This design was run with modified .lib files in place of the original ASAP7 PDK's. Gate delays, capacitances and power were changed (see the excerpt below), so these are not the results of the original ASAP7. The PDK's .lef, .gds and wire RC files are unchanged.

File: config.mk
export PLATFORM = asap7
export DESIGN_NAME = prbs_seq_multi
export DESIGN_NICKNAME = d
export VERILOG_FILES = /design/src/rtl/prbs_seq_multi.sv
export SDC_FILE = /design/constraint.sdc
export NUM_CORES = 1
export LEC_CHECK = 0
export BUFFER_PORTS_ARGS = -buffer_cell BUFx4_ASAP7_75t_R
export CORE_ASPECT_RATIO = 0.7
export CORE_MARGIN = 2
export CORE_UTILIZATION = 47
export CORNER = TC
export DETAILED_ROUTE_END_ITERATION = 16
export HOLD_SLACK_MARGIN = 2.0
export PLACE_DENSITY_LB_ADDON = 0.1
export SLEW_MARGIN = 20
export SYNTH_ARGS = -nofsm -noshare
export SYNTH_HDL_FRONTEND = slang
export SYNTH_SLANG_ARGS = --single-unit
export TC_NLDM_LIB_FILES = /design/modified/asap7sc7p5t_AO_RVT_TT_nldm_211120.lib /design/modified/asap7sc7p5t_INVBUF_RVT_TT_nldm_220122.lib /design/modified/asap7sc7p5t_OA_RVT_TT_nldm_211120.lib /design/modified/asap7sc7p5t_SIMPLE_RVT_TT_nldm_211120.lib /design/modified/asap7sc7p5t_SEQ_RVT_TT_nldm_220123.lib
File: constraint.sdc
# times in ps, capacitances in fF
create_clock -name clk -period 291 [get_ports clk]
set_input_delay 29.1 -clock clk [delete_from_list [all_inputs] [get_ports clk]]
set_output_delay 29.1 -clock clk [all_outputs]
set_load 5 [all_outputs]
File: src/rtl/prbs_seq_multi.sv
// Purpose : multi-lane PRBS bring-up sequencer; enables TX/RX PRBS, injects errors, drains, settles, reports pass/fail.
// Latency : every output is registered and shows the value for the state being entered; prbs_test_pass is combinational.
// Backpressure: none; lane inputs are levels sampled every cycle, restart is honoured only in ACTIVE or FAIL.
//
// Ports:
//   clk, reset (async, active-high)  alldone (all lanes reset-done)  restart (pulse, ACTIVE/FAIL only)
//   rx_prbs_err[NUM_CH]   per-lane checker error        checker_status[NUM_CH] per-lane not-locked
//   prbscntreset_ext / error_inject_ext    forwarded to prbscntreset / error_inject while ACTIVE
//   tx_prbs_mode / rx_prbs_mode            3 bits per lane, lane i at [3i+2:3i]
//   prbscntreset, error_inject, inject_seen[NUM_CH], err_count[ERRCNT_W*NUM_CH]
//   prbs_test_pass, test_fail, state (debug encoding)
// Build option: define PRBS_ERRCNT_EN to build the per-lane saturating err_count counters;
//   without it err_count is tied to zero and the sequencer is unchanged.
module prbs_seq_multi #(
   parameter int         NUM_CH        = 4,
   parameter logic [2:0] PRBS_MODE     = 3'b001,
   parameter int         INJECT_CYCLES = 1024,
   parameter int         SETTLE_CYCLES = 512,
   parameter int         DRAIN_TIMEOUT = 4096,
   parameter int         ERRCNT_W      = 16
) (
   input  logic                       clk,
   input  logic                       reset,
   input  logic                       alldone,
   input  logic                       restart,
   input  logic [NUM_CH-1:0]          rx_prbs_err,
   input  logic [NUM_CH-1:0]          checker_status,
   input  logic                       prbscntreset_ext,
   input  logic                       error_inject_ext,
   output logic [3*NUM_CH-1:0]        tx_prbs_mode,
   output logic [3*NUM_CH-1:0]        rx_prbs_mode,
   output logic                       prbscntreset,
   output logic                       error_inject,
   output logic [NUM_CH-1:0]          inject_seen,
   output logic [ERRCNT_W*NUM_CH-1:0] err_count,
   output logic                       prbs_test_pass,
   output logic                       test_fail,
   output logic [3:0]                 state
);

   typedef enum logic [3:0] {
      IDLE      = 4'd0,
      WAIT_DONE = 4'd1,
      TX_ON     = 4'd2,
      RX_ON     = 4'd3,
      INJECT    = 4'd4,
      DRAIN     = 4'd5,
      SETTLE    = 4'd6,
      ACTIVE    = 4'd7,
      FAIL      = 4'd8
   } state_t;

   localparam int INJ_W = $clog2(INJECT_CYCLES + 1);
   localparam int SET_W = $clog2(SETTLE_CYCLES + 1);
   localparam int TO_W  = $clog2(DRAIN_TIMEOUT + 1);

   // Last-cycle values: a counter equal to these means the current cycle completes the window.
   localparam logic [INJ_W-1:0] INJ_LAST = INJ_W'(INJECT_CYCLES - 1);
   localparam logic [SET_W-1:0] SET_LAST = SET_W'(SETTLE_CYCLES - 1);
   localparam logic [TO_W-1:0]  TO_LAST  = TO_W'(DRAIN_TIMEOUT - 1);

   state_t           st;
   state_t           nxt;
   logic [INJ_W-1:0] inj_cnt;
   logic [SET_W-1:0] clean_cnt;
   logic [TO_W-1:0]  to_cnt;

   logic all_clean;
   logic timeout;
   logic restart_ok;
   logic st_window;
   logic nxt_window;
   logic tx_en_n;
   logic rx_en_n;
   logic pcr_n;
   logic ei_n;

   assign all_clean  = ~(|rx_prbs_err) & ~(|checker_status);
   assign timeout    = (to_cnt == TO_LAST);
   assign restart_ok = restart & ((st == ACTIVE) | (st == FAIL));
   // DRAIN and SETTLE share one timeout budget, so the timeout counter spans both.
   assign st_window  = (st == DRAIN) | (st == SETTLE);
   assign nxt_window = (nxt == DRAIN) | (nxt == SETTLE);

   // Next-state logic
   always_comb begin
      nxt = st;
      case (st)
         IDLE:      nxt = WAIT_DONE;
         WAIT_DONE: if (alldone) nxt = TX_ON;
         TX_ON:     nxt = RX_ON;
         RX_ON:     nxt = INJECT;
         INJECT:    if (inj_cnt == INJ_LAST) nxt = DRAIN;
         DRAIN: begin
            if (timeout)                nxt = FAIL;
            else if (~(|rx_prbs_err))   nxt = SETTLE;
         end
         SETTLE: begin
            if (timeout)
               nxt = FAIL;
            else if (all_clean && (clean_cnt == SET_LAST))
               nxt = (&inject_seen) ? ACTIVE : FAIL;
         end
         ACTIVE:    if (restart) nxt = WAIT_DONE;
         FAIL:      if (restart) nxt = WAIT_DONE;
         default:   nxt = IDLE;
      endcase
   end

   // Output values belonging to the state being entered; registered below.
   always_comb begin
      tx_en_n = 1'b0;
      rx_en_n = 1'b0;
      pcr_n   = 1'b0;
      ei_n    = 1'b0;
      case (nxt)
         TX_ON:  tx_en_n = 1'b1;
         RX_ON:  begin tx_en_n = 1'b1; rx_en_n = 1'b1; pcr_n = 1'b1; end
         INJECT: begin tx_en_n = 1'b1; rx_en_n = 1'b1; ei_n = 1'b1; end
         DRAIN:  begin tx_en_n = 1'b1; rx_en_n = 1'b1; end
         SETTLE: begin tx_en_n = 1'b1; rx_en_n = 1'b1; pcr_n = 1'b1; end
         ACTIVE: begin
            tx_en_n = 1'b1;
            rx_en_n = 1'b1;
            pcr_n   = prbscntreset_ext;
            ei_n    = error_inject_ext;
         end
         default: ;
      endcase
   end

   always_ff @(posedge clk or posedge reset) begin
      if (reset) begin
         st           <= IDLE;
         inj_cnt      <= '0;
         clean_cnt    <= '0;
         to_cnt       <= '0;
         tx_prbs_mode <= '0;
         rx_prbs_mode <= '0;
         prbscntreset <= 1'b0;
         error_inject <= 1'b0;
         test_fail    <= 1'b0;
         inject_seen  <= '0;
      end else begin
         st        <= nxt;
         inj_cnt   <= ((st == INJECT) && (nxt == INJECT)) ? inj_cnt + 1'b1 : '0;
         // Any dirty cycle restarts the clean run from zero.
         clean_cnt <= ((st == SETTLE) && (nxt == SETTLE) && all_clean) ? clean_cnt + 1'b1 : '0;
         to_cnt    <= (st_window && nxt_window) ? to_cnt + 1'b1 : '0;

         tx_prbs_mode <= tx_en_n ? {NUM_CH{PRBS_MODE}} : '0;
         rx_prbs_mode <= rx_en_n ? {NUM_CH{PRBS_MODE}} : '0;
         prbscntreset <= pcr_n;
         error_inject <= ei_n;
         test_fail    <= (nxt == FAIL);

         // Only errors seen while INJECT is the current state count; the first DRAIN cycle does not.
         if (restart_ok || (nxt == RX_ON))
            inject_seen <= '0;
         else if (st == INJECT)
            inject_seen <= inject_seen | rx_prbs_err;
      end
   end

`ifdef PRBS_ERRCNT_EN
   // Clear has priority over counting; counts hold at all-ones.
   always_ff @(posedge clk or posedge reset) begin
      if (reset) begin
         err_count <= '0;
      end else begin
         for (int i = 0; i < NUM_CH; i++) begin
            if (restart_ok || prbscntreset)
               err_count[i*ERRCNT_W +: ERRCNT_W] <= '0;
            else if ((st == ACTIVE) && rx_prbs_err[i] && ~(&err_count[i*ERRCNT_W +: ERRCNT_W]))
               err_count[i*ERRCNT_W +: ERRCNT_W] <= err_count[i*ERRCNT_W +: ERRCNT_W] + 1'b1;
         end
      end
   end
`else
   assign err_count = '0;
`endif

   assign prbs_test_pass = (st == ACTIVE) & (&inject_seen);
   assign state          = st;

endmodule

File: asap7_excerpts/config.mk
# Excerpt of asap7/config.mk
# A value set with ?= is a default, which the design's own settings replace.
export DONT_USE_CELLS          = *x1p*_ASAP7* *xp*_ASAP7*
export DONT_USE_CELLS          += SDF* ICG*
export IO_PLACER_H             ?= M4
export IO_PLACER_V             ?= M5
export PLACE_DENSITY ?= 0.60
export MIN_ROUTING_LAYER       ?= M2
export MIN_CLK_ROUTING_LAYER   ?= M4
export MAX_ROUTING_LAYER       ?= M7
File: asap7_excerpts/tech.lef
# Excerpt of asap7/lef/asap7_tech_1x_201209.lef
LAYER M2
  TYPE ROUTING ;
  DIRECTION HORIZONTAL ;
  WIDTH 0.018 ;
  PITCH 0.045 0.036 ;
END M2
LAYER M3
  TYPE ROUTING ;
  DIRECTION VERTICAL ;
  PITCH 0.036 ;
  WIDTH 0.018 ;
END M3
LAYER M4
  TYPE ROUTING ;
  DIRECTION HORIZONTAL ;
  PITCH 0.048 ;
  WIDTH 0.024 ;
END M4
LAYER M5
  TYPE ROUTING ;
  DIRECTION VERTICAL ;
  PITCH 0.048 ;
  WIDTH 0.024 ;
END M5
LAYER M6
  TYPE ROUTING ;
  DIRECTION HORIZONTAL ;
  PITCH 0.064 ;
  WIDTH 0.032 ;
END M6
LAYER M7
  TYPE ROUTING ;
  DIRECTION VERTICAL ;
  PITCH 0.064 ;
  WIDTH 0.032 ;
  TYPE ROUTING ;
  DIRECTION VERTICAL ;
END M7
# Excerpt of asap7/lef/asap7sc7p5t_28_R_1x_220121a.lef
SITE asap7sc7p5t
  CLASS CORE ;
  SIZE 0.054 BY 0.270 ;
END asap7sc7p5t
File: asap7_excerpts/setRC.tcl
# Excerpt of asap7/setRC.tcl
# kohm/um and fF/um, for estimates until the routed wires are extracted.
set_layer_rc -layer M2 -resistance 4.62311E-02 -capacitance 1.84542E-01
set_layer_rc -layer M3 -resistance 3.63251E-02 -capacitance 1.53955E-01
set_layer_rc -layer M4 -resistance 2.03083E-02 -capacitance 1.89434E-01
set_layer_rc -layer M5 -resistance 1.93005E-02 -capacitance 1.71593E-01
set_layer_rc -layer M6 -resistance 1.18619E-02 -capacitance 1.76146E-01
set_layer_rc -layer M7 -resistance 1.25311E-02 -capacitance 1.47030E-01
set_wire_rc -signal -resistance 3.23151E-02 -capacitance 1.73323E-01
set_wire_rc -clock -resistance 5.13971E-02 -capacitance 1.44549E-01
File: asap7_excerpts/modified/cells.lib
/* modified .lib (not the original values) */
/* An excerpt, not the whole library; the values are the modified ones that the flow read. Cells:
   for some kinds of gate, the type with the most instances after synthesis of run 1. Some cells of
   the worst setup path after synthesis of run 1 are included. Some of that path's arcs have their
   delay table, with only the index points near the path's slews and loads. Where several tables fit
   an arc's edges, the slowest sets its delay; tables that set no delay on this path are left out.
   Further tables are examples, with their first few index points only. All files have the units and
   conditions of the first. Other cells, attributes and tables are omitted. */
/* /design/modified/asap7sc7p5t_AO_RVT_TT_nldm_211120.lib (modified) */
library (asap7sc7p5t_AO_RVT_TT_nldm_211120) {
  delay_model : table_lookup;
  capacitive_load_unit (1,ff);
  leakage_power_unit : "1pW";
  time_unit : "1ps";
  voltage_unit : "1V";
  input_threshold_pct_fall : 50;
  input_threshold_pct_rise : 50;
  nom_voltage : 0.7;
  output_threshold_pct_fall : 50;
  output_threshold_pct_rise : 50;
  slew_lower_threshold_pct_fall : 10;
  slew_lower_threshold_pct_rise : 10;
  slew_upper_threshold_pct_fall : 90;
  slew_upper_threshold_pct_rise : 90;
  lu_table_template (delay_template_7x7_x1) {
    variable_1 : input_net_transition;
    variable_2 : total_output_net_capacitance;
  }
  cell (AO21x1_ASAP7_75t_R) {
    area : 0.08748;
    leakage_power () {
      value : 89.7864;
    }
    pin (Y) {
      direction : output;
      function : "(A1 * A2) + (B)";
    }
    pin (A1) {
      direction : input;
      capacitance : 0.405898;
    }
    pin (A2) {
      direction : input;
      capacitance : 0.416115;
    }
    pin (B) {
      direction : input;
      capacitance : 0.416638;
    }
  }
  cell (AOI221x1_ASAP7_75t_R) {
    area : 0.20412;
    pin (Y) {
      direction : output;
      function : "(!A1 * !B1 * !C) + (!A1 * !B2 * !C) + (!A2 * !B1 * !C) + (!A2 * !B2 * !C)";
      timing () {
        related_pin : "B2";
        timing_sense : negative_unate;
        timing_type : combinational;
        when : "(A1 * !A2 * B1 * !C)";
        cell_fall (delay_template_7x7_x1) {
          index_1 ("10, 20");
          index_2 ("2.88, 5.76");
          values ( \
            "22.0023, 35.5014", \
            "23.9041, 37.4423" \
          );
        }
      }
    }
    pin (A1) {
      direction : input;
      capacitance : 0.644062;
    }
    pin (A2) {
      direction : input;
      capacitance : 0.609887;
    }
    pin (B1) {
      direction : input;
      capacitance : 0.643831;
    }
    pin (B2) {
      direction : input;
      capacitance : 0.614007;
    }
    pin (C) {
      direction : input;
      capacitance : 0.634555;
    }
  }
}
/* /design/modified/asap7sc7p5t_INVBUF_RVT_TT_nldm_220122.lib (modified) */
library (asap7sc7p5t_INVBUF_RVT_TT_nldm_211120) {
  lu_table_template (delay_template_7x7_x1) {
    variable_1 : input_net_transition;
    variable_2 : total_output_net_capacitance;
  }
  power_lut_template (power_template_7x7_x1) {
    variable_1 : input_transition_time;
    variable_2 : total_output_net_capacitance;
  }
  cell (BUFx2_ASAP7_75t_R) {
    area : 0.0729;
    leakage_power () {
      value : 107.777;
    }
    pin (Y) {
      direction : output;
      function : "A";
      internal_power () {
        related_pin : "A";
        rise_power (power_template_7x7_x1) {
          index_1 ("5, 10, 20");
          index_2 ("1.44, 2.88");
          values ( \
            "0.123393, 0.129294", \
            "0.120805, 0.126216", \
            "0.115418, 0.118872" \
          );
        }
      }
    }
    pin (A) {
      direction : input;
      capacitance : 0.550307;
    }
  }
  cell (BUFx3_ASAP7_75t_R) {
    area : 0.08748;
    pin (Y) {
      direction : output;
      function : "A";
      timing () {
        related_pin : "A";
        timing_sense : positive_unate;
        timing_type : combinational;
        cell_fall (delay_template_7x7_x1) {
          index_1 ("5, 10");
          index_2 ("1.44, 2.88");
          values ( \
            "13.1452, 14.9047", \
            "14.483, 16.2475" \
          );
        }
      }
    }
    pin (A) {
      direction : input;
      capacitance : 0.648478;
    }
  }
  cell (INVx1_ASAP7_75t_R) {
    area : 0.04374;
    leakage_power () {
      value : 28.6489;
    }
    pin (Y) {
      direction : output;
      function : "!A";
    }
    pin (A) {
      direction : input;
      capacitance : 0.557935;
    }
  }
  cell (INVx3_ASAP7_75t_R) {
    area : 0.0729;
    pin (Y) {
      direction : output;
      function : "!A";
      timing () {
        related_pin : "A";
        timing_sense : negative_unate;
        timing_type : combinational;
        cell_rise (delay_template_7x7_x1) {
          index_1 ("40, 80");
          index_2 ("5.76, 11.52, 23.04");
          values ( \
            "17.1713, 23.9029, 35.2472", \
            "23.3173, 32.6685, 46.3683" \
          );
        }
      }
    }
    pin (A) {
      direction : input;
      capacitance : 1.59017;
    }
  }
}
/* /design/modified/asap7sc7p5t_OA_RVT_TT_nldm_211120.lib (modified) */
library (asap7sc7p5t_OA_RVT_TT_nldm_211120) {
  lu_table_template (delay_template_7x7_x1) {
    variable_1 : input_net_transition;
    variable_2 : total_output_net_capacitance;
  }
  cell (OAI21x1_ASAP7_75t_R) {
    area : 0.11664;
    leakage_power () {
      value : 81.2493;
    }
    pin (Y) {
      direction : output;
      function : "(!A1 * !A2) + (!B)";
      timing () {
        related_pin : "A1";
        timing_sense : negative_unate;
        timing_type : combinational;
        cell_rise (delay_template_7x7_x1) {
          index_1 ("5, 10, 20");
          index_2 ("0.72, 1.44, 2.88");
          values ( \
            "11.9847, 15.2904, 21.8512", \
            "13.7444, 17.0833, 23.6855", \
            "17.3944, 20.9067, 27.5318" \
          );
        }
      }
    }
    pin (A1) {
      direction : input;
      capacitance : 0.867672;
    }
    pin (A2) {
      direction : input;
      capacitance : 0.742948;
    }
    pin (B) {
      direction : input;
      capacitance : 0.975538;
    }
  }
}
/* /design/modified/asap7sc7p5t_SIMPLE_RVT_TT_nldm_211120.lib (modified) */
library (asap7sc7p5t_SIMPLE_RVT_TT_nldm_211120) {
  lu_table_template (delay_template_7x7_x1) {
    variable_1 : input_net_transition;
    variable_2 : total_output_net_capacitance;
  }
  power_lut_template (power_template_7x7_x1) {
    variable_1 : input_transition_time;
    variable_2 : total_output_net_capacitance;
  }
  cell (AND4x1_ASAP7_75t_R) {
    area : 0.10206;
    leakage_power () {
      value : 82.915;
    }
    pin (Y) {
      direction : output;
      function : "(A * B * C * D)";
      internal_power () {
        related_pin : "D";
        rise_power (power_template_7x7_x1) {
          index_1 ("5, 10");
          index_2 ("0.72, 1.44, 2.88");
          values ( \
            "0.0602504, 0.0623837, 0.065171", \
            "0.0583469, 0.0604206, 0.0631613" \
          );
        }
      }
    }
    pin (A) {
      direction : input;
      capacitance : 0.445965;
    }
    pin (B) {
      direction : input;
      capacitance : 0.414391;
    }
    pin (C) {
      direction : input;
      capacitance : 0.411978;
    }
    pin (D) {
      direction : input;
      capacitance : 0.425834;
    }
  }
  cell (AND4x2_ASAP7_75t_R) {
    area : 0.11664;
    pin (Y) {
      direction : output;
      function : "(A * B * C * D)";
      timing () {
        related_pin : "B";
        timing_sense : positive_unate;
        timing_type : combinational;
        cell_rise (delay_template_7x7_x1) {
          index_1 ("20, 40, 80");
          index_2 ("1.44, 2.88, 5.76");
          values ( \
            "43.1943, 48.6455, 57.4706", \
            "48.6888, 54.1259, 62.8756", \
            "57.3548, 62.909, 71.9307" \
          );
        }
      }
    }
    pin (A) {
      direction : input;
      capacitance : 0.445577;
    }
    pin (B) {
      direction : input;
      capacitance : 0.413366;
    }
    pin (C) {
      direction : input;
      capacitance : 0.411512;
    }
    pin (D) {
      direction : input;
      capacitance : 0.424362;
    }
  }
  cell (NAND2x1_ASAP7_75t_R) {
    area : 0.08748;
    leakage_power () {
      value : 48.3548;
    }
    pin (Y) {
      direction : output;
      function : "(!A) + (!B)";
      timing () {
        related_pin : "A";
        timing_sense : negative_unate;
        timing_type : combinational;
        cell_rise (delay_template_7x7_x1) {
          index_1 ("5, 10");
          index_2 ("0.72, 1.44, 2.88");
          values ( \
            "7.67905, 9.87256, 14.1509", \
            "8.94845, 11.214, 15.478" \
          );
        }
      }
    }
    pin (A) {
      direction : input;
      capacitance : 0.881263;
    }
    pin (B) {
      direction : input;
      capacitance : 0.881395;
    }
  }
  cell (NOR2x1_ASAP7_75t_R) {
    area : 0.08748;
    leakage_power () {
      value : 41.0314;
    }
    pin (Y) {
      direction : output;
      function : "(!A * !B)";
      timing () {
        related_pin : "A";
        timing_sense : negative_unate;
        timing_type : combinational;
        cell_rise (delay_template_7x7_x1) {
          index_1 ("5, 10");
          index_2 ("0.72, 1.44");
          values ( \
            "8.16661, 10.6354", \
            "9.48967, 11.9779" \
          );
        }
      }
    }
    pin (A) {
      direction : input;
      capacitance : 0.831129;
    }
    pin (B) {
      direction : input;
      capacitance : 0.844259;
    }
  }
  cell (OR4x1_ASAP7_75t_R) {
    area : 0.10206;
    leakage_power () {
      value : 63.9554;
    }
    pin (Y) {
      direction : output;
      function : "(A) + (B) + (C) + (D)";
      timing () {
        related_pin : "A";
        timing_sense : positive_unate;
        timing_type : combinational;
        cell_rise (delay_template_7x7_x1) {
          index_1 ("5, 10");
          index_2 ("0.72, 1.44, 2.88");
          values ( \
            "9.58251, 11.7592, 15.8935", \
            "10.7859, 12.9522, 17.0904" \
          );
        }
      }
    }
    pin (A) {
      direction : input;
      capacitance : 0.494825;
    }
    pin (B) {
      direction : input;
      capacitance : 0.45804;
    }
    pin (C) {
      direction : input;
      capacitance : 0.454655;
    }
    pin (D) {
      direction : input;
      capacitance : 0.470803;
    }
  }
  cell (TIEHIx1_ASAP7_75t_R) {
    area : 0.04374;
    leakage_power () {
      value : 0.47349;
    }
    pin (H) {
      direction : output;
      function : "1";
    }
  }
  cell (XOR2x2_ASAP7_75t_R) {
    area : 0.16038;
    leakage_power () {
      value : 162.721;
    }
    pin (Y) {
      direction : output;
      function : "(A * !B) + (!A * B)";
      timing () {
        related_pin : "A";
        timing_sense : positive_unate;
        timing_type : combinational;
        when : "!B";
        cell_rise (delay_template_7x7_x1) {
          index_1 ("5, 10, 20");
          index_2 ("1.44, 2.88");
          values ( \
            "28.4447, 33.2688", \
            "29.9343, 34.7551", \
            "32.6963, 37.4946" \
          );
        }
      }
    }
    pin (A) {
      direction : input;
      capacitance : 0.644586;
    }
    pin (B) {
      direction : input;
      capacitance : 0.680422;
    }
  }
}
/* /design/modified/asap7sc7p5t_SEQ_RVT_TT_nldm_220123.lib (modified) */
library (asap7sc7p5t_SEQ_RVT_TT_nldm_220123) {
  lu_table_template (delay_template_7x7) {
    variable_1 : input_net_transition;
    variable_2 : total_output_net_capacitance;
  }
  power_lut_template (passive_power_template_7x1) {
    variable_1 : input_transition_time;
  }
  cell (DFFASRHQNx1_ASAP7_75t_R) {
    area : 0.37908;
    leakage_power () {
      value : 187.561;
    }
    pin (QN) {
      direction : output;
      function : "IQN";
      timing () {
        related_pin : "CLK";
        timing_sense : non_unate;
        timing_type : rising_edge;
        cell_fall (delay_template_7x7) {
          index_1 ("5, 10");
          index_2 ("2.88, 5.76");
          values ( \
            "73.9377, 88.7098", \
            "75.8399, 90.612" \
          );
        }
      }
    }
    pin (CLK) {
      direction : input;
      capacitance : 0.495302;
      internal_power () {
        when : "(!D * !RESETN * !SETN * !QN)";
        rise_power (passive_power_template_7x1) {
          index_1 ("5, 10, 20");
          values ( \
            "0.152198, 0.150542, 0.14776" \
          );
        }
      }
    }
    pin (D) {
      direction : input;
      capacitance : 0.600997;
    }
    pin (RESETN) {
      direction : input;
      capacitance : 0.791575;
    }
    pin (SETN) {
      direction : input;
      capacitance : 1.15501;
    }
    ff (IQN,IQNN) {
      clear : "!SETN";
      clocked_on : "CLK";
      next_state : "!D";
      preset : "!RESETN";
    }
  }
}
# results with the modified .lib
==> Word level (Yosys, flattened, before mapping) <==
Index checks and enable logic that the tools add are counted.
{ "classes": {"n_addsub": 3, "eq_ne": 18, "mux": 20, "bitwise": 9, "reduce_logical": 15} }
{ "op_table": {"columns": ["operator", "n"], "rows": [
  ["$mux 4", 10],
  ["$eq 4x3->1 const B", 8],
  ["$pmux 4 s8", 1],
  ["$mux 10", 3],
  ["$eq 4x2->1 const B", 4],
  ["$add 13x1->13 const B", 1],
  ["$eq 13x12->1 const B", 1],
  ["$mux 13", 1],
  ["$add 11x1->11 const B", 1],
  ["$eq 11x10->1 const B", 1],
  ["$mux 11", 1],
  ["$add 10x1->10 const B", 1],
  ["$eq 10x9->1 const B", 1],
  ["$eq 4x4->1 const B", 2],
  ["$reduce_or 4->1", 2],
  ["$reduce_or 6->1", 1],
  ["$logic_and 1x1->1", 5],
  ["$reduce_or 5->1", 1],
  ["$eq 4x1->1 const B", 1],
  ["$logic_not 4->1", 1],
  ["$or 4x4->4", 1],
  ["$pmux 1 s2", 2],
  ["$reduce_and 4->1", 1],
  ["$reduce_or 2->1", 2],
  ["6 further kinds", 12]
]} }
{ "totals": {"regBits": 65, "input_bits": 14, "out_inout_bits": 100, "elab_cells": 75} }

==> Depth between registers and ports, before layout <==
Gate-level depths: netlist of run 1.
{ "logic_depth": {"depth_word": 11, "ltp_mapped": 9, "depth_no_buf": 6} }

==> Worst setup path before layout of run 1 <==
No wires, ideal clock.
{ "synth_timing": {"kind": "flip-flop to flip-flop", "startpoint": "register st[2] (netlist: state[2])", "endpoint": "register inj_cnt[6]", "setup_time_ps": 8.1, "t_arrival_ps": 310.0, "required_ps": 282.9, "setup_slack_ps": -27.1, "stages_incl_launch_ff": 9, "path_buffers": 2, "period_less_slack_ps": 318.1, "path_cell_list": "DFFASRHQNx1 -> INVx3 -> AND4x2 -> AND3x1 -> AOI221x1 -> AND3x4 -> BUFx6f -> AND4x1 -> BUFx3"} }
{ "synth_via": {"elab_chain_cells": 6, "word_cells_on_any_way": 21, "classes_between": "eq/ne: 9; mux: 9; reduce/logical: 3"} }
{ "synth_rtl": {"columns": ["element", "line_no", "rtl"], "rows": [
  ["start, declared", "62", "state_t st;"],
  ["start signal, assigned", "145", "st <= nxt;"],
  ["$eq 4x4->1, or another cell as far along", "88", "case (st)"],
  ["$reduce_or 2->1 (no source line), or another cell as far along", null, null],
  ["$pmux 4 s8", "88", null],
  ["$eq 4x3->1", "146", "inj_cnt <= ((st == INJECT) && (nxt == INJECT)) ? inj_cnt + 1'b1 : '0;"],
  ["$logic_and 1x1->1 *", "146", null],
  ["$mux 11 *", "146", null],
  ["end signal, assigned", "146", null],
  ["end, declared", "64", "logic [INJ_W-1:0] inj_cnt;"]
]} }
Every way passes the cells marked *; elsewhere a longest branch is shown, timed or not.
A chain may end at the register's enable or synchronous reset.

==> Worst setup path after layout of run 1 <==
{ "layout_timing": {"startpoint": "register clean_cnt[7]", "endpoint": "register to_cnt[3]"} }
{ "layout_via": {"elab_chain_cells": 9, "word_cells_on_any_way": 10, "classes_between": "eq/ne: 3; mux: 4; bitwise: 1; reduce/logical: 2"} }
{ "layout_rtl": {"columns": ["element", "line_no", "rtl"], "rows": [
  ["start, declared", "65", "logic [SET_W-1:0] clean_cnt;"],
  ["start signal, assigned", "148", "clean_cnt <= ((st == SETTLE) && (nxt == SETTLE) && all_clean) ? clean_cnt + 1'b1 : '0;"],
  ["$eq 10x9->1 *", "101", "else if (all_clean && (clean_cnt == SET_LAST))"],
  ["$logic_and 1x1->1 *", "101", null],
  ["$mux 4 *", "101", null],
  ["$mux 4 *", "99", "if (timeout)"],
  ["$pmux 4 s8 *", "88", null],
  ["$eq 4x3->1", "83", "assign nxt_window = (nxt == DRAIN) | (nxt == SETTLE);"],
  ["$or 1x1->1 *", "83", null],
  ["$logic_and 1x1->1 *", "149", "to_cnt <= (st_window && nxt_window) ? to_cnt + 1'b1 : '0;"],
  ["$mux 13 *", "149", null],
  ["end signal, assigned", "149", null],
  ["end, declared", "66", "logic [TO_W-1:0] to_cnt;"]
]} }
Marks and branches as above.

==> Cells and area after synthesis of run 1, for the excerpt's cell types <==
{ "synth_cells_by_type": {"columns": ["lib_cell", "n", "area_um2"], "rows": [
  ["BUFx2", 107, 7.800],
  ["DFFASRHQNx1", 46, 17.438],
  ["AND4x1", 22, 2.245],
  ["BUFx3", 21, 1.837],
  ["NAND2x1", 14, 1.225],
  ["INVx1", 12, 0.525],
  ["OR4x1", 11, 1.123],
  ["AO21x1", 11, 0.962],
  ["XOR2x2", 9, 1.443],
  ["OAI21x1", 8, 0.933],
  ["NOR2x1", 6, 0.525],
  ["INVx3", 5, 0.364],
  ["AOI221x1", 1, 0.204],
  ["AND4x2", 1, 0.117],
  ["TIEHIx1", 1, 0.044],
  ["types not in the excerpt (24)", 79, 8.238],
  ["all cells", 354, 45.023]
]} }

==> Cell delays on the worst setup path before layout of run 1 <==
No wires, ideal clock.
{ "synth_path_start": {"kind": "flip-flop to flip-flop", "launch_clk_at_ps": 0.0} }
{ "synth_arcs": {"columns": ["lib_cell", "pins", "edges", "in_slew_ps", "output_load_fF", "cell_delay_ps"], "rows": [
  ["DFFASRHQNx1", "CLK to QN", "rise to fall", 0.0, 5.40, 84.9],
  ["INVx3", "A to Y", "fall to rise", 59.5, 6.66, 21.4],
  ["AND4x2", "B to Y", "rise to rise", 25.1, 3.19, 51.0],
  ["AND3x1", "B to Y", "rise to rise", 29.2, 0.61, 31.7],
  ["AOI221x1", "B2 to Y", "rise to fall", 14.1, 3.38, 25.1],
  ["AND3x4", "B to Y", "fall to fall", 52.4, 2.88, 48.1],
  ["BUFx6f", "A to Y", "fall to fall", 14.5, 4.05, 16.0],
  ["AND4x1", "C to Y", "fall to fall", 7.4, 0.65, 18.5],
  ["BUFx3", "A to Y", "fall to fall", 9.4, 0.60, 13.3]
]} }
{ "synth_path_end": {"t_arrival_ps": 310.0, "required_ps": 282.9, "setup_slack_ps": -27.1} }

# results with the modified .lib
==> results.py, run 1 <==
metrics = {
    "run_status": {
        "run_status": "complete, no violations",
    },
    "logic_synthesis": {
        "async_flop_share_pct": 100,
        "synth_comb_area_leader": "buffers and inverters",
        "synth_fa_ha_area_share_pct": 0,
        "synth_most_common_cell": "BUFx2",
        "synth_seq_cells": 46,
        "synth_area_leaders": "DFFASRHQNx1, BUFx2, AND4x1",
        "synthXorXnorAreaFrac_pct": 4.63,
        "synth_compound_area_share_pct": 8.55,
        "avgSynthCellArea_um2": 0.127,
        "synth_top_area_share_pct": 38.7,
        "synthFlopType": "DFFASRHQNx1",
        "ys_seq_area_share_pct": 38.7,
        "synth_top_cell_by_area": "DFFASRHQNx1",
        "yosysWarnings": 1,
        "synth_cells": 354,
        "synthSimpleGateAreaFrac_pct": 23.1,
        "synth_cell_type_count": 39,
        "synth_common_cells": "BUFx2, DFFASRHQNx1, AND4x1, BUFx3, AND3x1",
        "synth_area_um2": 45.0,
    },
    "grt": {
        "grt_overflow_total": 0,
        "grt_max_degree": 30,
        "track_usage_pct": 5.59,
        "grt_pass1_wl_um": 1410,
        "grt_pass1_vias": 2678,
    },
    "setup_path": {
        "required_ps": 317,
        "end_kind": "flop",
        "critical_path_class": "reg2reg",
        "worst_setup_path_start_kind": "flop",
        "path_max_fanout": 13,
        "arrival_ps": 312,
    },
    "die": {
        "coreArea_um2": 90.9,
        "die_x_um": 15.7,
        "start_util_pct": 49.5,
        "dieArea_um2": 191,
        "die_y_um": 12.2,
        "pin_count": 114,
        "rows": 29,
    },
    "layout": {
        "nNetsFinal": 451,
        "area_growth_pct": 13.7,
        "drive_gt1_share_pct": 31.5,
        "num_antenna_cells": 0,
    },
    "timing": {
        "fin_tns_setup_ps": 0,
        "finClkSkew_ps": 3.61,
        "rsz0062_at_grt": "true",
        "period_share_pct": 98.1,
        "worst_pin_slew_ps": 126,
        "final_hold_viol_count": 0,
        "finalSetupViolCount": 0,
        "period_needed_ps": 285,
        "slew_headroom_pct": 60.7,
        "clock.fmax_mhz": 3500,
        "setup_ws_ps": 5.59,
        "maxSlewViolCount": 0,
    },
    "drt": {
        "firstDrtPassIters": 4,
        "wl_per_cell_um": 1.90,
        "vias_per_cell": 6.04,
        "antenna_left": 0,
        "wl_um": 941,
        "first_iter_violations": 61,
        "remaining_drc_errors": 0,
        "num_vias": 2994,
    },
    "placed_design": {
        "dp_hpwl_um": 749,
        "place_ws_ps": 2.07,
        "gp_congestion": 0.565,
        "io_buffer_count": 33,
    },
    "clock_tree": {
        "ctsHtreeMaxLevel": 2,
        "root_buffer": "BUFx4",
        "cts_tree": "done",
        "cts_sinks": 46,
        "clkLatencyLatePin_ps": 45,
        "clkTransAtPathRegs_ps": 22,
        "cts_made_buffers": 5,
        "clock_tree.buffer_depth": 2,
    },
    "flow_run": {
        "maxCapViolCount": 0,
    },
    "pwr": {
        "p_per_area_nw_per_um2": 11400,
        "p_leak_nw": 27.8,
        "ir_drop_mv": 3.36,
        "power_uw": 581,
    },
    "hold_path": {
        "hp-class": "in2async",
    },
}
## layout make-up
class / count / area [µm²]
multi-input combinational: 158 / 17.0
timing repair buffer: 80 / 7.71
sequential: 46 / 17.4
clock inverter: 1 / 0.0729
inverter: 20 / 1.09
clock buffer: 7 / 0.700
tap: 58 / 1.69
tie: 126 / 5.51
fill: 520 / 39.7
## per-stage QoR
step / utilization, % / hold WS (ps) / instances / area, µm²
after CTS: 55.1 / 5.97 / 488 / 50.1
final: 56.3 / 3.95 / 496 / 51.2
after detailed placement: 54.2 / 58.2 / 480 / 49.3
after global routing: 56.3 / 5.55 / 496 / 51.2
after global placement: 54.2 / 59.2 / 480 / 49.3
after floorplan: - / 47.6 / 478 / 50.6
## path summary, 6_finish.rpt
| kind | from | to | slack [ps] | cells past startpoint |
|---|---|---|---|---|
| min in group clk | restart | state[3] | 10 | 3 |
| hold / removal | reset | rx_prbs_mode[6] | 4 | 2 |
| setup / recovery | clean_cnt[7] | to_cnt[3] | 6 | 7 |
| hold reg to reg | inj_cnt[4] | inj_cnt[4] | 74 | 2 |
| max in group asynchronous | reset | to_cnt[0] | 210 | 3 |
| setup reg to reg | clean_cnt[7] | to_cnt[3] | 6 | 7 |
## placed cells by master, fill, tap and decap left out, drive strengths merged
master,instances
BUF,87
TIELO,80
DFFASRHQN,46
TIEHI,46
AND3,25
AND4,23
INV,21
NAND2,14
OR4,13
AO21,11
OR3,10
XOR2,9
AND2,8
OR2,8
OAI21,8
NOR2,6
XNOR2,4
OR5,4
AO22,3
AOI211,2
AO32,2
AOI22,1
OA211,1
OAI22,1
AOI221,1
OA33,1
AOI21,1
AND5,1
OA21,1
## critical path: stages (launching register included)
cell         delay (ps)
DFFASRHQNx1          70
OR4x1                33
OR4x1                30
OA33x2               45
AOI211x1             16
AO21x1               17
BUFx6f               17
AND4x1               35
## power breakdown
group          internal (mW)  total [mW]  switching (mW)
clock network         0.0300      0.0912          0.0612
registers             0.0876      0.0995          0.0119
logic                  0.141       0.390           0.249
total                  0.259       0.581           0.322
## routing by layer
layer	GRT usage (%)	up-vias	wire [µm]
M7	0	-	0
M6	0	0	0
M5	1.48	0	30
M4	3.40	38	144
M3	8.85	243	356
M2	13.9	1590	410
M1	-	1123	-
## cell families after synthesis
group                  count (synthesis)
buffers and inverters                151
AND/OR/NAND/NOR                      109
flip-flops                            46
AO/OA/AOI/OAI                         33
XOR/XNOR                              13
other                                  2
## what timing repair did
action / in CTS / in global routing
hold buffers: 0 / 0
setup endpoints to repair: 0 / 22
setup buffers: 0 / 5
gates resized for setup: 0 / 4
## flip-flops by register name, summed over array words and instances, names as in the netlist
signal        cells
clean_cnt        10
error_inject      1
inj_cnt          11
inject_seen       4
prbscntreset      1
rx_prbs_mode      1
state             4
to_cnt           13
tx_prbs_mode      1
Note: power is estimated with default switching activity, not from simulation.
==> run 2: changes to the inputs <==
--- a/config.mk
+++ b/config.mk
@@ -8,7 +8,7 @@
 export BUFFER_PORTS_ARGS = -buffer_cell BUFx4_ASAP7_75t_R
 export CORE_ASPECT_RATIO = 0.7
 export CORE_MARGIN = 2
-export CORE_UTILIZATION = 47
+export CORE_UTILIZATION = 30
 export CORNER = TC
 export DETAILED_ROUTE_END_ITERATION = 16
 export HOLD_SLACK_MARGIN = 2.0
# results with the modified .lib
==> run 2 against run 1 <==
Effect of this change: sequential share of layout area decreased by 0.27 points; final cell count rose by 3.8%; critical path depth is the same; die area up 39%; clock skew fell by 0.84 ps; non-clock buffer count grew 5; hold slack better by 6.4 ps; maximum frequency increased by 0.54%; wire length is 7.8% higher; first-iteration DRC count down 11%; largest cell class unchanged; highest routed layer is now M6.
==> results.py, run 2 (synthesized netlist as in run 1, its figures left out) <==
metrics = {
    "placed_design": {
        "dpl_cell_area_um2": 50.3,
        "gp_congestion": 0.529,
        "place_ws_ps": 1.43,
        "dp_hpwl_um": 805,
        "io_buffer_count": 33,
    },
    "setup_path": {
        "required_ps": 317,
        "end_kind": "flop",
        "slowest_stage": "DFFASRHQNx1",
        "cp_num_buf_inv": 1,
        "critical_path_class": "reg2reg",
        "crit_path_cell_trace": "OR4x1 -> OR4x1 -> OA33x2 -> AOI211x1 -> AO21x1 -> BUFx6f -> AND4x1",
        "arrival_ps": 310,
        "cp_slowest_stage_delay_ps": 70,
        "worst_setup_path_start_kind": "flop",
        "cp_top_family": "simple AND/OR/NAND/NOR gates",
        "cpMostUsedCell": "OR4x1",
        "path_max_fanout": 13,
    },
    "grt": {
        "grt_overflow_total": 0,
        "grt_pass1_vias": 2770,
        "grt_pass1_wl_um": 1530,
        "grt_max_degree": 47,
        "track_usage_pct": 4.52,
    },
    "drt": {
        "firstDrtPassIters": 4,
        "num_vias": 2997,
        "wl_per_cell_um": 1.97,
        "first_iter_violations": 54,
        "antenna_left": 0,
        "vias_per_cell": 5.82,
        "remaining_drc_errors": 0,
        "wl_um": 1010,
    },
    "timing": {
        "finClkSkew_ps": 2.77,
        "finalSetupViolCount": 0,
        "slew_headroom_pct": 76.7,
        "worst_pin_slew_ps": 74.5,
        "rsz0062_at_grt": "true",
        "period_needed_ps": 284,
        "period_share_pct": 97.6,
        "maxSlewViolCount": 0,
        "fin_tns_setup_ps": 0,
        "final_hold_viol_count": 0,
        "clock.fmax_mhz": 3520,
        "setup_ws_ps": 7.12,
    },
    "layout": {
        "drive_gt1_share_pct": 31.7,
        "nNetsFinal": 454,
        "area_growth_pct": 14.6,
        "largest_registers": "to_cnt: 13 flops, inj_cnt: 11 flops, clean_cnt: 10 flops",
        "final_cell_mix": "TIELOx1, BUFx3, DFFASRHQNx1, TIEHIx1, BUFx4",
        "fin_area_um2": 51.6,
        "top_register": "to_cnt",
        "largest_reg_flops": 13,
        "num_antenna_cells": 0,
        "layout_commonest_cell": "TIELOx1",
    },
    "flow_run": {
        "maxCapViolCount": 0,
    },
    "die": {
        "die_y_um": 14.2,
        "start_util_pct": 30.9,
        "coreArea_um2": 146,
        "rows": 37,
        "pin_count": 114,
        "dieArea_um2": 266,
        "die_x_um": 18.6,
    },
    "clock_tree": {
        "clkLatencyLatePin_ps": 46,
        "clock_tree.buffer_depth": 2,
        "cts_made_buffers": 5,
        "cts_tree": "done",
        "root_buffer": "BUFx4",
        "clkTransAtPathRegs_ps": 21,
        "cts_sinks": 46,
        "ctsHtreeMaxLevel": 2,
    },
    "pwr": {
        "combPwrFrac_pct": 66.2,
        "ir_drop_mv": 4.29,
        "power.internal_uw": 252,
        "p_leak_nw": 27.9,
        "clockPowerShare_pct": 16.3,
        "seq_power_share_pct": 17.5,
        "p_sw_share_pct": 55.9,
        "p_sw_uw": 320,
        "p_per_area_nw_per_um2": 11100,
    },
    "run_status": {
        "run_status": "complete, no violations",
    },
    "hold_path": {
        "hp-class": "in2reg",
    },
}
==> run 2: worst paths after layout <==
check                              from      endpoint  slack, ps  cells after the start
min                             restart      state[3]         10                      3
max                        clean_cnt[5]     to_cnt[5]          7                      7
max in group asynchronous         reset    inj_cnt[7]        249                      4
min reg2reg                clean_cnt[3]  clean_cnt[3]         72                      2
min in group asynchronous         reset      state[3]         11                      4
max reg2reg                clean_cnt[5]     to_cnt[5]          7                      7
==> run 2: area by class of cell <==
type | instances | area, µm²
clock inverter | 1 | 0.0729
inverter | 20 | 1.09
clock buffer | 7 | 0.700
multi-input combinational | 156 | 16.5
sequential | 46 | 17.4
fill | 734 | 94.1
timing repair buffer | 85 | 8.08
tie | 126 | 5.51
tap | 74 | 2.16
==> run 2: power by group through the flow <==
stage	sequential [mW]	clock, mW	combinational [mW]
2_1_floorplan	0.111	0	0.289
3_3_place_gp	0.103	0	0.376
3_5_place_dp	0.102	0	0.374
4_1_cts	0.100	0.0974	0.376
5_1_grt	0.101	0.103	0.403
6_report	0.100	0.0933	0.379
==> run 2: tightest hold or removal path, cell delays in order <==
cell and delay, ps:
BUFx4 16, INVx1 9, AO22x1 19
==> run 2: timing repair <==
item | CTS | global route
setup endpoints to repair | 0 | 28
hold buffers | 1 | 0
hold endpoints to repair | 7 | 0
resized for setup | 0 | 1
setup buffers | 0 | 3
==> run 2: metrics by stage <==
stage	utilization (%)	instances	hold slack (ps)	power, mW
global route	35.4	515	7.91	0.607
CTS	35.1	511	8.37	0.573
finish	35.4	515	10.3	0.573
detailed placement	34.5	502	54.6	0.476
global placement	34.5	502	54.4	0.478
floorplan	-	478	47.6	0.400
==> run 2: metal layers <==
metal / global-route usage (%) / wire [µm] / vias to the layer above
M4: 3.21 / 134 / 51
M6: 0 / 2 / 0
M1: - / - / 1125
M5: 1.29 / 47 / 2
M7: 0 / 0 / -
M3: 7.16 / 379 / 186
M2: 10.8 / 450 / 1633
==> run 3: changes to the inputs <==
--- a/config.mk
+++ b/config.mk
@@ -5,7 +5,7 @@
 export SDC_FILE = /design/constraint.sdc
 export NUM_CORES = 1
 export LEC_CHECK = 0
-export BUFFER_PORTS_ARGS = -buffer_cell BUFx4_ASAP7_75t_R
+export BUFFER_PORTS_ARGS = -buffer_cell BUFx2_ASAP7_75t_R
 export CORE_ASPECT_RATIO = 0.7
 export CORE_MARGIN = 2
 export CORE_UTILIZATION = 30
# results with the modified .lib
==> run 3 against run 2 <==
Effect of this change: the run now ends with negative hold slack unresolved; clock power about the same; sequential power about the same; maximum frequency about the same; combinational power down 2%; critical endpoint is now to_cnt[3]; global-route usage about the same; first-iteration DRC count up 41%; total power down 1.3%.
==> results.py, run 3 (synthesized netlist as in run 1, its figures left out) <==
metrics = {
    "drt": {
        "firstDrtPassIters": 3,
        "wl_m2_um": 453,
        "remaining_drc_errors": 0,
        "wl_m4_um": 133,
        "antenna_left": 0,
        "vias_per_cell": 5.74,
        "dr_wl_m3_um": 377,
        "wl_um": 1010,
        "first_iter_violations": 76,
        "wl_per_cell_um": 1.95,
        "num_vias": 2979,
    },
    "die": {
        "die_y_um": 14.2,
        "dieArea_um2": 266,
        "start_util_pct": 30.9,
        "coreArea_um2": 146,
        "pin_count": 114,
        "die_x_um": 18.6,
        "rows": 37,
    },
    "timing": {
        "period_needed_ps": 284,
        "holdWs_ps": -0.386,
        "clock.fmax_mhz": 3520,
        "period_share_pct": 97.5,
        "maxSlewViolCount": 0,
        "rsz0062_at_grt": "true",
        "final_hold_viol_count": 1,
        "finalSetupViolCount": 0,
        "finClkSkew_ps": 3.36,
        "worst_pin_slew_ps": 152,
        "slew_headroom_pct": 52.4,
    },
    "setup_path": {
        "arrival_ps": 310,
        "path_max_fanout": 13,
        "worst_setup_path_start_kind": "flop",
        "critical_path_class": "reg2reg",
        "reg2reg_slack_ps": 7,
        "required_ps": 317,
        "end_kind": "flop",
    },
    "grt": {
        "track_usage_pct": 4.49,
        "grt_pass1_vias": 2638,
        "grt_overflow_total": 0,
        "grt_pass1_wl_um": 1500,
        "grt_max_degree": 47,
    },
    "clock_tree": {
        "cts_made_buffers": 5,
        "clkTransAtPathRegs_ps": 21,
        "clkLatencyLatePin_ps": 47,
        "holdBufCountCts": 0,
        "root_buffer": "BUFx4",
        "clock_tree.buffer_depth": 2,
        "cts_sinks": 46,
        "cts_tree": "done",
        "ctsHtreeMaxLevel": 2,
    },
    "pwr": {
        "p_leak_nw": 27.0,
        "p_per_area_nw_per_um2": 11100,
        "ir_drop_mv": 4.94,
        "power_uw": 566,
    },
    "layout": {
        "final_cell_mix": "TIELOx1, BUFx3, DFFASRHQNx1, TIEHIx1, BUFx2",
        "largest_reg_flops": 13,
        "fillers": 736,
        "area_growth_pct": 13.4,
        "drive_gt1_share_pct": 32.6,
        "nNetsFinal": 458,
        "final_cells": 519,
        "layout_commonest_cell": "TIELOx1",
        "largest_registers": "to_cnt: 13 flops, inj_cnt: 11 flops, clean_cnt: 10 flops",
        "num_antenna_cells": 0,
        "top_register": "to_cnt",
    },
    "run_status": {
        "violations": "negative hold slack",
        "run_status": "finished with violations",
    },
    "flow_run": {
        "maxCapViolCount": 0,
    },
    "placed_design": {
        "io_buffer_count": 33,
        "dp_hpwl_um": 801,
        "gp_congestion": 0.535,
        "dp.cells": 502,
    },
    "hold_path": {
        "hp-class": "in2async",
    },
}
==> run 3: area by class of cell <==
cell class / instances / area [µm²] / area share [%]
Multi-Input combinational cell: 156 / 16.7 / 32.6
Timing Repair Buffer: 89 / 7.42 / 14.5
Inverter: 20 / 1.09 / 2.14
Sequential cell: 46 / 17.4 / 34.2
Tie cell: 126 / 5.51 / 10.8
Tap cell: 74 / 2.16 / 4.23
Clock inverter: 1 / 0.0729 / 0.143
Clock buffer: 7 / 0.700 / 1.37
==> run 3: worst paths after layout <==
path                         startpoint           end  cells after the start
max                        clean_cnt[4]     to_cnt[3]                      7
min                               reset  clean_cnt[5]                      3
max reg2reg                clean_cnt[4]     to_cnt[3]                      7
min reg2reg                   to_cnt[7]     to_cnt[7]                      2
max in group asynchronous         reset     to_cnt[8]                      3
min in group clk                restart      state[3]                      3
==> run 3: critical path, stage by stage (launching register included) <==
cell         delay, ps
DFFASRHQNx1         69
OR4x1               33
OR4x1               30
OA33x2              45
AOI211x1            16
AO21x1              18
BUFx6f              17
AND4x1              35
==> run 3: power breakdown <==
group	total [mW]	switching [mW]	internal [mW]
Combinational	0.372	0.247	0.125
Clock	0.0935	0.0635	0.0300
Sequential	0.100	0.0126	0.0877
==> run 3: timing repair <==
action	4_1_cts	5_1_grt
endpoints found under the setup margin	0	26
setup buffers	0	8
gates resized for setup	0	2
==> run 3: stage by stage <==
step           hold WS (ps)  setup TNS (ps)  utilization, %  area (µm²)  worst slack (ps)
2_1_floorplan          47.6            -701               -        50.6             -26.2
3_3_place_gp           60.5               0            33.8        49.2              4.13
3_5_place_dp           60.3               0            33.8        49.2              2.98
4_1_cts                6.21               0            34.3        50.0              2.85
5_1_grt                5.48           -18.9            35.0        51.0             -3.31
6_report             -0.386               0            35.0        51.0              7.20
==> run 3: metal layers <==
layer / part of all wire, % / vias up / track usage [%]
M3: 37 / 207 / 6.84
M7: 0 / - / 0
M2: 45 / 1590 / 11.0
M5: 4.6 / 0 / 1.53
M6: 0 / 0 / 0
M1: - / 1133 / -
M4: 13 / 49 / 3.00
